--- config.mk ---
export PLATFORM = ihp-sg13g2
export DESIGN_NAME = string_hw_feeder
export DESIGN_NICKNAME = d
export VERILOG_FILES = /design/src/rtl/string_hw_feeder.sv
export SDC_FILE = /design/constraint.sdc
export NUM_CORES = 1
export LEC_CHECK = 0
export ABC_AREA = 1
export BUFFER_PORTS_ARGS = -buffer_cell sg13g2_buf_4
export CORE_MARGIN = 20
export CORE_UTILIZATION = 51
export CTS_BUF_LIST = sg13g2_buf_8
export CTS_CLUSTER_SIZE = 8
export DETAILED_ROUTE_END_ITERATION = 12
export GPL_TIMING_DRIVEN = 0
export PLACE_DENSITY_LB_ADDON = 0.1
export SLEW_MARGIN = 10
export SYNTH_ARGS = -nofsm -noshare
export SYNTH_HDL_FRONTEND = slang
export SYNTH_SLANG_ARGS = --single-unit
export TNS_END_PERCENT = 30
--- constraint.sdc ---
create_clock -name clk -period 5 [get_ports clk]
set_input_delay 1 -clock clk [delete_from_list [all_inputs] [get_ports clk]]
set_output_delay 1 -clock clk [all_outputs]
set_load 0.01 [all_outputs]
--- src/rtl/string_hw_feeder.sv ---
// rtl/string_hw_feeder.sv - sequences SRC_A/SRC_B words into a string accelerator and writes its result to DST
// Optional feature macro: STRING_HW_FEEDER_IRQ_EN (level completion interrupt).
module string_hw_feeder #(
    parameter int TIMEOUT_CYCLES = 1024
) (
    input  logic        clk,
    input  logic        reset,
    input  logic [1:0]  csr_address,
    input  logic        csr_write,
    input  logic        csr_read,
    input  logic [31:0] csr_writedata,
    output logic [31:0] csr_readdata,
    output logic [31:0] avm_address,
    output logic        avm_read,
    output logic        avm_write,
    output logic [31:0] avm_writedata,
    input  logic [31:0] avm_readdata,
    input  logic        avm_waitrequest,
    input  logic        avm_readdatavalid,
    output logic [2:0]  acc_address,
    output logic        acc_chipselect,
    output logic        acc_read,
    output logic        acc_write,
    output logic [31:0] acc_writedata,
    input  logic [31:0] acc_readdata,
    output logic        irq
);

    typedef enum logic [3:0] {
        IDLE, RD_A, WR_A, RD_B, WR_B, GO, POLL_RD, POLL_CHK,
        RES_RD, RES_CAP, WR_DST, DONE, ERR
    } state_t;

    state_t      state, next_state;
    logic [31:0] src_a, src_b, dst, result, word;
    logic [2:0]  index, length;
    logic [31:0] poll_cnt;
    logic        done, error, rd_pending;
    logic        busy, csr_wr_ok, start, clear, poll_expired;

    assign busy         = (state != IDLE) && (state != DONE) && (state != ERR);
    assign csr_wr_ok    = csr_write && !busy;
    assign start        = csr_wr_ok && (csr_address == 2'd3) && csr_writedata[0] && (state == IDLE);
    assign clear        = csr_wr_ok && (csr_address == 2'd3) && csr_writedata[8];
    assign poll_expired = (poll_cnt + 32'd1) >= 32'(TIMEOUT_CYCLES);

    always_comb begin
        next_state    = state;
        avm_address   = 32'd0;
        avm_read      = 1'b0;
        avm_write     = 1'b0;
        avm_writedata = 32'd0;
        acc_address   = 3'd0;
        acc_read      = 1'b0;
        acc_write     = 1'b0;
        acc_writedata = 32'd0;
        case (state)
            IDLE:     if (start) next_state = RD_A;
            RD_A: begin
                // Strobe drops once the read is accepted; the word arrives later on readdatavalid.
                avm_address = src_a;
                avm_read    = !rd_pending;
                if (rd_pending && avm_readdatavalid) next_state = WR_A;
            end
            WR_A: begin
                acc_write     = 1'b1;
                acc_address   = 3'd0;
                acc_writedata = word;
                next_state    = RD_B;
            end
            RD_B: begin
                avm_address = src_b;
                avm_read    = !rd_pending;
                if (rd_pending && avm_readdatavalid) next_state = WR_B;
            end
            WR_B: begin
                acc_write     = 1'b1;
                acc_address   = 3'd1;
                acc_writedata = word;
                next_state    = GO;
            end
            GO: begin
                acc_write     = 1'b1;
                acc_address   = 3'd2;
                acc_writedata = {24'd0, length, index, 1'b1, 1'b0};
                next_state    = POLL_RD;
            end
            POLL_RD: begin
                acc_read    = 1'b1;
                acc_address = 3'd2;
                next_state  = POLL_CHK;
            end
            POLL_CHK: begin
                if (acc_readdata[0])   next_state = RES_RD;
                else if (poll_expired) next_state = ERR;
                else                   next_state = POLL_RD;
            end
            RES_RD: begin
                acc_read    = 1'b1;
                acc_address = 3'd3;
                next_state  = RES_CAP;
            end
            RES_CAP:  next_state = WR_DST;
            WR_DST: begin
                avm_write     = 1'b1;
                avm_address   = dst;
                avm_writedata = result;
                if (!avm_waitrequest) next_state = DONE;
            end
            DONE:     next_state = IDLE;
            ERR:      next_state = IDLE;
            default:  next_state = IDLE;
        endcase
    end

    assign acc_chipselect = acc_read | acc_write;

    always_ff @(posedge clk or posedge reset) begin
        if (reset) begin
            state        <= IDLE;
            src_a        <= 32'd0;
            src_b        <= 32'd0;
            dst          <= 32'd0;
            result       <= 32'd0;
            word         <= 32'd0;
            index        <= 3'd0;
            length       <= 3'd0;
            poll_cnt     <= 32'd0;
            done         <= 1'b0;
            error        <= 1'b0;
            rd_pending   <= 1'b0;
            csr_readdata <= 32'd0;
        end else begin
            state <= next_state;
            if (csr_wr_ok) begin
                case (csr_address)
                    2'd0:    src_a <= csr_writedata;
                    2'd1:    src_b <= csr_writedata;
                    2'd2:    dst   <= csr_writedata;
                    default: ;
                endcase
            end
            if (start) begin
                index    <= csr_writedata[4:2];
                length   <= csr_writedata[7:5];
                poll_cnt <= 32'd0;
                done     <= 1'b0;
                error    <= 1'b0;
            end else begin
                if (clear) begin
                    done  <= 1'b0;
                    error <= 1'b0;
                end
                if (state == POLL_CHK) poll_cnt <= poll_cnt + 32'd1;
                if (next_state == DONE) done  <= 1'b1;
                if (next_state == ERR)  error <= 1'b1;
            end
            if ((state == RD_A) || (state == RD_B)) begin
                if (!rd_pending && !avm_waitrequest) begin
                    rd_pending <= 1'b1;
                end else if (rd_pending && avm_readdatavalid) begin
                    rd_pending <= 1'b0;
                    word       <= avm_readdata;
                end
            end
            if (state == RES_CAP) result <= acc_readdata;
            if (csr_read) begin
                case (csr_address)
                    2'd0:    csr_readdata <= src_a;
                    2'd1:    csr_readdata <= src_b;
                    2'd2:    csr_readdata <= dst;
                    default: csr_readdata <= {29'd0, error, done, busy};
                endcase
            end
        end
    end

`ifdef STRING_HW_FEEDER_IRQ_EN
    logic irq_q;
    always_ff @(posedge clk or posedge reset) begin
        if (reset)                                        irq_q <= 1'b0;
        else if ((next_state == DONE) || (next_state == ERR)) irq_q <= 1'b1;
        else if (clear)                                   irq_q <= 1'b0;
    end
    assign irq = irq_q;
`else
    assign irq = 1'b0;
`endif

endmodule

After elaboration in Yosys (flattened, before gate mapping)
Index checks and enable logic that the tools add are counted.
{ "classes": {"muxes": 25, "n_mul": 0, "add_sub_neg": 1, "n_bitwise": 2, "div_mod_pow": 0, "magnitude_cmp": 1, "n_eq_ne": 17, "n_reduce_logical": 30, "n_shift": 0} }
{ "ops": {"columns": ["cell", "count"], "rows": [
  ["32-bit case mux with 3 select lines", 2],
  ["32-bit 2-to-1 mux", 3],
  ["32-bit case mux with 2 select lines", 1],
  ["4-bit case mux with 11 select lines", 1],
  ["32-bit by 1-bit adder with 32-bit output, second input constant", 1],
  ["32-bit by 11-bit >= comparator with 1-bit output, second input constant", 1],
  ["4-bit 2-to-1 mux", 6],
  ["4-bit == test, second input constant", 5],
  ["4-bit by 3-bit == test with 1-bit output, second input constant", 4],
  ["1-bit 2-to-1 mux", 11],
  ["1-bit logical AND", 9],
  ["4-bit by 2-bit == test with 1-bit output, second input constant", 2],
  ["4-bit inequality test, second input constant", 2],
  ["2-bit AND reduction", 4],
  ["2-bit OR reduction", 4],
  ["2-bit case mux with 3 select lines", 1],
  ["3-bit nonzero test", 2],
  ["2-bit == test, second input constant", 2],
  ["4-bit by 1-bit == test with 1-bit output, second input constant", 1],
  ["4-bit logical NOT", 1],
  ["2-bit nonzero test", 2],
  ["4-bit nonzero test", 1],
  ["1-bit logical NOT", 3],
  ["3-bit AND reduction", 1],
  ["6 further kinds", 6]
]} }
{ "totals": {"elab_cells": 89, "out_inout_bits": 137, "ram_bits": 0, "register_bits": 237, "latch_bits": 0, "input_bits": 104, "rom_bits": 0, "n_memories": 0} }

Depth between registers and ports, before layout
Gate-level depths: netlist (run 1).
{ "logic_depth": {"word_depth": 13, "mapped_depth": 22, "ltp_nobuf": 22} }

Least setup slack after synthesis (run 1)
OpenSTA, ideal clock, no wires.
{ "synth_timing": {"path_kind": "input port to flip-flop", "start": "in csr_writedata[0]", "end": "reg poll_cnt[8]", "stages": 8, "arrival_time_ns": 1.887, "path_buffers": 1, "setup_time_ns": 0.125, "required_time_ns": 4.875, "slack_ns": 2.988, "path_cell_list": "inv_1 nor3_1 nand2_1 inv_1 nor2_1 inv_2 buf_2 a21oi_1"} }
{ "synth_via": {"elab_chain_cells": 3, "word_cells_on_any_way": 4, "classes_between": "1 x mux; 3 x reduce/logical"} }
{ "synth_rtl": {"columns": ["element", "line", "text"], "rows": [
  ["start: declaration", "11", "input logic [31:0] csr_writedata,"],
  ["1-bit logical AND (*) (2 in a row)", "43", "assign start = csr_wr_ok && (csr_address == 2'd3) && csr_writedata[0] && (state == IDLE);"],
  ["32-bit 2-to-1 mux / 2-bit nonzero test (equally long branches)", null, null],
  ["end signal: assignment", "154", "if (state == POLL_CHK) poll_cnt <= poll_cnt + 32'd1;"],
  ["end: declaration", "37", "logic [31:0] poll_cnt;"]
]} }
Mark *: on every way between the ends. The rest lies on a longest branch, timed or not.
A chain may end at the register's enable or synchronous reset.

Worst setup path after layout (run 1)
{ "layout_timing": {"start": "reg state[2]", "end": "out acc_writedata[26]"} }
{ "layout_via": {"elab_chain_cells": 3, "word_cells_on_any_way": 5, "classes_between": "3 x eq/ne; 1 x mux; 1 x reduce/logical"} }
{ "layout_rtl": {"columns": ["element", "line", "text"], "rows": [
  ["start: declaration", "34", "state_t state, next_state;"],
  ["start signal: assignment", "134", "state <= next_state;"],
  ["4-bit by 3-bit == test with 1-bit output / 4-bit by 2-bit == test with 1-bit output (equally long branches)", "57", "case (state)"],
  ["2-bit OR reduction (no line)", null, null],
  ["32-bit case mux with 2 select lines (*)", "57", null],
  ["end: declaration", "24", "output logic [31:0] acc_writedata,"]
]} }
Marks and branches as above.

==> results of run 1 <==
-- Yosys cell counts, drive strengths merged, types with 2 or more instances --
library cell / n
nor3: 16
nor2b: 12
xnor2: 8
a21o: 2
a21oi: 71
buf: 78
xor2: 3
o21ai: 169
nand2: 311
mux2: 8
a221oi: 5
nand2b: 3
a22oi: 63
nor2: 127
nand3: 44
dfrbpq: 237
nand4: 7
inv: 178
-- state kept, by name, indices dropped and copies added (netlist names) --
name and flops:
rd_pending 1, csr_readdata 32, src_a 32, word 32
dst 32, src_b 32, length 3, done 1
index 3, error 1, poll_cnt 32, result 32
state 4
-- area by class of cell --
class	count	area (um^2)
buffer	78	573.4
clock buffer	42	990.7
fill	1990	13530
inverter	178	974.3
multi-input combinational	851	7298
sequential	237	11610
tie	2	14.52
timing repair buffer	349	4260
-- power by group through the flow --
stage,registers [mW],logic [mW],clock network [mW]
finish,4.00,1.77,1.10
global route,4.05,1.96,1.17
CTS,3.99,1.77,1.10
detailed placement,4.01,1.76,0
global placement,4.02,1.65,0
floorplan,3.96,0.966,0
-- worst max path at each step --
stage                        endpoint             start  depth (start not counted)  slack (ns)
floorplan             csr_readdata[0]             reset                          1        1.76
global placement           result[12]             reset                          2        0.87
detailed placement        poll_cnt[8]  csr_writedata[0]                         10        2.24
CTS                 acc_writedata[26]          state[2]                         10        2.14
global route        acc_writedata[25]          state[2]                         10        1.94
finish              acc_writedata[26]          state[2]                         10        2.14
-- worst max-delay path, delay by kind of cell (launching register included) --
family | cells | cell delay [ns]
buf+inv | 6 | 0.76
flops | 1 | 0.20
simple gates | 4 | 0.64
-- stage by stage --
step	utilization [%]	instance area (um^2)	worst slack, ns	hold slack, ns
6_report	65.53	25720	2.136	0.2893
3_5_place_dp	63.01	24730	2.241	0.2820
4_1_cts	65.53	25720	2.139	0.2916
5_1_grt	65.53	25720	1.944	0.3096
2_1_floorplan	-	20470	1.762	0.2645
3_3_place_gp	60.96	23920	0.8684	0.2762
-- cell families (layout without fill, tap and decap cells) --
| kind of cell | count (synthesis) | in the layout |
|---|---|---|
| mux | 8 | 8 |
| buf+inv | 256 | 647 |
| simple gates | 522 | 522 |
| xor+xnor | 11 | 11 |
| flops | 237 | 237 |
| compound gates | 310 | 310 |
| other cells | 1 | 2 |
-- per-layer routing --
| layer | vias to the layer above | wire length [um] | GRT usage (%) |
|---|---|---|---|
| Metal4 | 6 | 2037 | 0.2257 |
| Metal1 | 5325 | - | - |
| Metal3 | 304 | 22810 | 18.41 |
| Metal5 | - | 10 | 0 |
| Metal2 | 4854 | 26090 | 28.43 |
==> metrics.yaml, run 1 <==
ctsHtreeMaxLevel: 3
reg2reg_slack_ns: 2.71
intPower_mw: 5.092
synthFlopType: "dfrbpq_1"
rr_startpoint: "state[3]"
critical-path-max-stage-delay_ns: 0.24
postCtsSetupRepairBufs: 0
cts_tree: "built"
clock_power_share_pct: 16.0
first_global_vias: 10790
clock-root-buffer: "buf_8"
numPlacedInstances: 1695
critPathArrivalTime_ns: 1.86
die_w_um: 240.3
finalWirelength_um: 50940
slew-limit-headroom_pct: 87.09
hpwl_um: 40580
taps: 0
r2r-end: "poll_cnt[8]"
n_antenna_cell: 0
nets: 1840
avgSynthCellArea_um2: 15.21
r2r_cells: 15
min_path_cells: 2
drt-initial-drc-count: 744
syn2layout_area_growth_pct: 25.71
maxCapViolCount: 0
rows: 52
drv_fanout: 0
ys_ff_latch: 237
vdd_ir_drop_max_v: 0.006872
cp.required_ns: 4.00
worst_slew_pin_slew_ns: 0.3236
synthMuxAreaShare_pct: 0.7095
gp_congestion: 0.5631
switching_power_mw: 1.766
grt_pass1_wl_um: 77200
whs_endpoint: "result[7]"
period_share_pct: 57.27
fmax_mhz: 349.2
die_h_um: 240.3
path_cells: "nor2b_1 -> nand2_1 -> nand2_1 -> inv_1 -> buf_1 -> buf_1 -> buf_1 -> buf_1 -> nor2_1 -> buf_4"
seq_power_share_pct: 58.3
critPathKind: "reg -> out"
finalSetupViolCount: 0
finalMaxSlewViolations: 0
port_buffers: 238
hold_class: "reg -> reg"
cp_common_cell: "buf_1"
core_area_um2: 39250
clock_sinks: 237
synth_comb_area_leader: "simple AND/OR/NAND/NOR gates"
power.total_mw: 6.860
grt.overflow.total: 0
wl_per_cell_um: 29.33
synth_cell_types: 27
finalHoldViolCount: 0
layout_commonest_cell: "nand2_1"
cts_buffers: 39
rsz0062_at_grt: "no"
synthTopCellsByArea: "dfrbpq_1 (57%), nand2_1 (11%), o21ai_1 (7.5%), inv_1 (4.7%), nor2_1 (4.5%)"
synth.top_cell.area_share_pct: 56.75
crit_fanout: 8
cts.clk_slew.worst_paths_ns: 0.03
crit_slowest_cell: "nor2b_1"
clock_latency_ns: 0.28
syn_inst: 1345
routed_via_density: 6.039
die_area_um2: 57740
netlist_area_um2: 20460
synth-compound-area-share_pct: 14.46
synth-simple-area-share_pct: 19.71
critPathLaunchType: "register"
ant_nets: 0
pin_count: 241
first_pass_iters: 4
status: "finished, final reports clean"
vias: 10490
grt_start_max_net_pins: 9
synth_top_area_cell: "dfrbpq_1"
hp-start: "result[7]"
power_frac_comb_pct: 25.7
cts_buffer_depth: 3
skew_ns: 0.006118
ys_warn_count: 1
initial_core_util_pct: 52.13
final_cell_mix: "nand2_1 (304), buf_4 (238), dfrbpq_1 (237)"
globalRouteTotalUtil_pct: 11.50
cts.repair.resized: 0
drive_above_1_share_pct: 17.39
p_per_area_nw_per_um2: 266.7
synthXorXnorAreaFrac_pct: 0.7804
leakage_nw: 1021
finalNonFillerCells: 1737
period_minus_slack_ns: 2.864
antenna_found_initial: 0
cts_hold_buffers: 0
synth_seq_area_share_pct: 56.75
tns_ns: 0
drc_errors: 0
swShare_pct: 25.75
worstSetupEndpointType: "output port"
Power figures use the tool's default switching activity.
==> run 2: changes to the inputs <==
Clock period 5 ns to 2.5 ns, I/O delays scaled along.
==> metrics.yaml, run 2 (same netlist as run 1, synthesis figures left out) <==
status: "finished, final reports clean"  # unchanged
crit_slowest_cell: "dfrbpq_1"  # was nor2b_1
leakage_nw: 1012  # was 1021 nW
critPathArrivalTime_ns: 1.75  # was 1.86 ns
register_area_um2: 11610  # unchanged
nets: 1839  # was 1,840
hpwl_um: 40640  # was 40,580 um
maxCapViolCount: 0  # unchanged
slew-limit-headroom_pct: 86.52  # was 87.09%
p_per_area_nw_per_um2: 534.9  # was 266.7 nW/um^2
gp_congestion: 0.5704  # was 0.5631
ant_nets: 0  # unchanged
layout_commonest_cell: "nand2_1"  # unchanged
initial_core_util_pct: 52.13  # unchanged
die_w_um: 240.3  # unchanged
drt-initial-drc-count: 609  # was 744
finalNonFillerCells: 1736  # was 1,737
vias: 10570  # was 10,490
tns_ns: 0  # unchanged
final_cell_mix: "nand2_1 (302), buf_4 (238), dfrbpq_1 (237)"  # was nand2_1 (304), buf_4 (238), dfrbpq_1 (237)
cts_buffers: 39  # unchanged
antenna_found_initial: 0  # unchanged
skew_ns: 0.01022  # was 0.006118 ns
fmax_mhz: 444.9
worst_slew_pin_slew_ns: 0.3380  # was 0.3236 ns
syn2layout_area_growth_pct: 25.77  # was 25.71%
drc_errors: 0  # unchanged
cts_buffer_depth: 3  # unchanged
ctsHtreeMaxLevel: 3  # unchanged
grt_pass1_wl_um: 77030  # was 77,200 um
first_pass_iters: 4  # unchanged
cp_common_cell: "buf_1"  # unchanged
rows: 52  # unchanged
pin_count: 241  # unchanged
taps: 0  # unchanged
finalSetupViolCount: 0  # unchanged
critical-path-max-stage-delay_ns: 0.20  # was 0.24 ns
vdd_ir_drop_max_v: 0.01163  # was 0.006872 V
drive_above_1_share_pct: 17.68  # was 17.39%
routed_via_density: 6.088  # was 6.039
clock-root-buffer: "buf_8"  # unchanged
finalMaxSlewViolations: 0  # unchanged
critPathBufInv: 6  # unchanged
period_share_pct: 89.92
multi_input_area_um2: 7312  # was 7298 um^2
die_area_um2: 57740  # unchanged
drv_fanout: 0  # unchanged
n_fill_cell: 2017  # was 1,990
crit_family: "buffers and inverters"  # unchanged
finalWirelength_um: 51370  # was 50,940 um
critPathLaunchType: "register"  # unchanged
n_antenna_cell: 0  # unchanged
grt.overflow.total: 0  # unchanged
clock_sinks: 237  # unchanged
rsz0062_at_grt: "no"  # unchanged
first_global_vias: 10680  # was 10,790
crit_fanout: 8  # unchanged
wl_per_cell_um: 29.59  # was 29.33 um
cts.clk_slew.worst_paths_ns: 0.03  # about the same
finalHoldViolCount: 0  # unchanged
globalRouteTotalUtil_pct: 11.53  # was 11.50%
critPathKind: "reg -> out"  # unchanged
die_h_um: 240.3  # unchanged
hold_class: "reg -> reg"  # unchanged
grt_start_max_net_pins: 9  # unchanged
cp.required_ns: 2.00  # was 4.00 ns
postCtsSetupRepairBufs: 0  # unchanged
clock_latency_ns: 0.28  # about the same
period_minus_slack_ns: 2.248
port_buffers: 238  # unchanged
cts_tree: "built"  # unchanged
worstSetupEndpointType: "output port"  # unchanged
numPlacedInstances: 1694  # was 1,695
path_cells: "nor2b_2 -> nand2_1 -> nand2_2 -> inv_1 -> buf_1 -> buf_1 -> buf_1 -> buf_1 -> nor2_1 -> buf_4"  # was nor2b_1 -> nand2_1 -> nand2_1 -> inv_1 -> buf_1 -> buf_1 -> buf_1 -> buf_1 -> nor2_1 -> buf_4
core_area_um2: 39250  # unchanged
==> run 2: worst reg2reg max path, delay by kind of cell (launching register included) <==
family | cells | stage delay, ns
XOR/XNOR | 1 | 0.18
flip-flops | 1 | 0.20
AND/OR/NAND/NOR | 15 | 1.67
==> run 2: path summary, 6_finish.rpt <==
| check | to | cells after the start | from | slack, ns |
|---|---|---|---|---|
| setup / recovery | acc_writedata[26] | 10 | state[2] | 0.25 |
| hold / removal | poll_cnt[7] | 2 | poll_cnt[7] | 0.29 |
| setup reg to reg | error | 16 | poll_cnt[4] | 0.33 |
| hold reg to reg | poll_cnt[7] | 2 | poll_cnt[7] | 0.29 |
| max in group asynchronous | src_a[24] | 6 | reset | 1.02 |
| min in group asynchronous | src_b[11] | 4 | reset | 0.78 |
==> run 2: repair_timing <==
item | in CTS | in global routing
hold endpoints to repair | 0 | 0
hold buffers | 0 | 0
endpoints found under the setup margin | 0 | 33
gates resized for setup | 0 | 5
==> run 2: metrics by stage <==
stage / worst slack [ns] / hold WS [ns] / total power, mW / utilization [%] / instance area (um^2)
final: 0.2521 / 0.2886 / 13.76 / 65.56 / 25730
after global routing: 0.06456 / 0.3058 / 14.42 / 65.56 / 25730
after CTS: 0.1159 / 0.2918 / 13.76 / 65.52 / 25720
after detailed placement: 0.2151 / 0.2821 / 11.57 / 63.00 / 24730
after global placement: 0.1987 / 0.2750 / 11.33 / 60.97 / 23930
after floorplan: 0.7317 / 0.2645 / 9.824 / - / 20470
==> run 2: per-layer routing <==
metal / up-vias / routed length (um) / GRT usage, %
Metal1: 5320 / - / -
Metal2: 4962 / 26880 / 29.14
Metal3: 287 / 22580 / 17.93
Metal4: 0 / 1907 / 0.2934
Metal5: - / 0 / 0
==> run 2: final cells by class <==
| cell class | count | area share, % |
|---|---|---|
| plain buffers | 78 | 2.228 |
| clock buffers | 42 | 3.850 |
| inverters | 178 | 3.807 |
| multi-input cells | 851 | 28.41 |
| flip-flops and latches | 237 | 45.12 |
| tie cells | 2 | 0.05641 |
| repair buffers | 348 | 16.53 |
==> run 2: report_power, final <==
| group | internal (mW) | switching, mW |
|---|---|---|
| Combinational | 1.57 | 1.99 |
| Sequential | 7.38 | 0.615 |
| Clock | 1.24 | 0.970 |
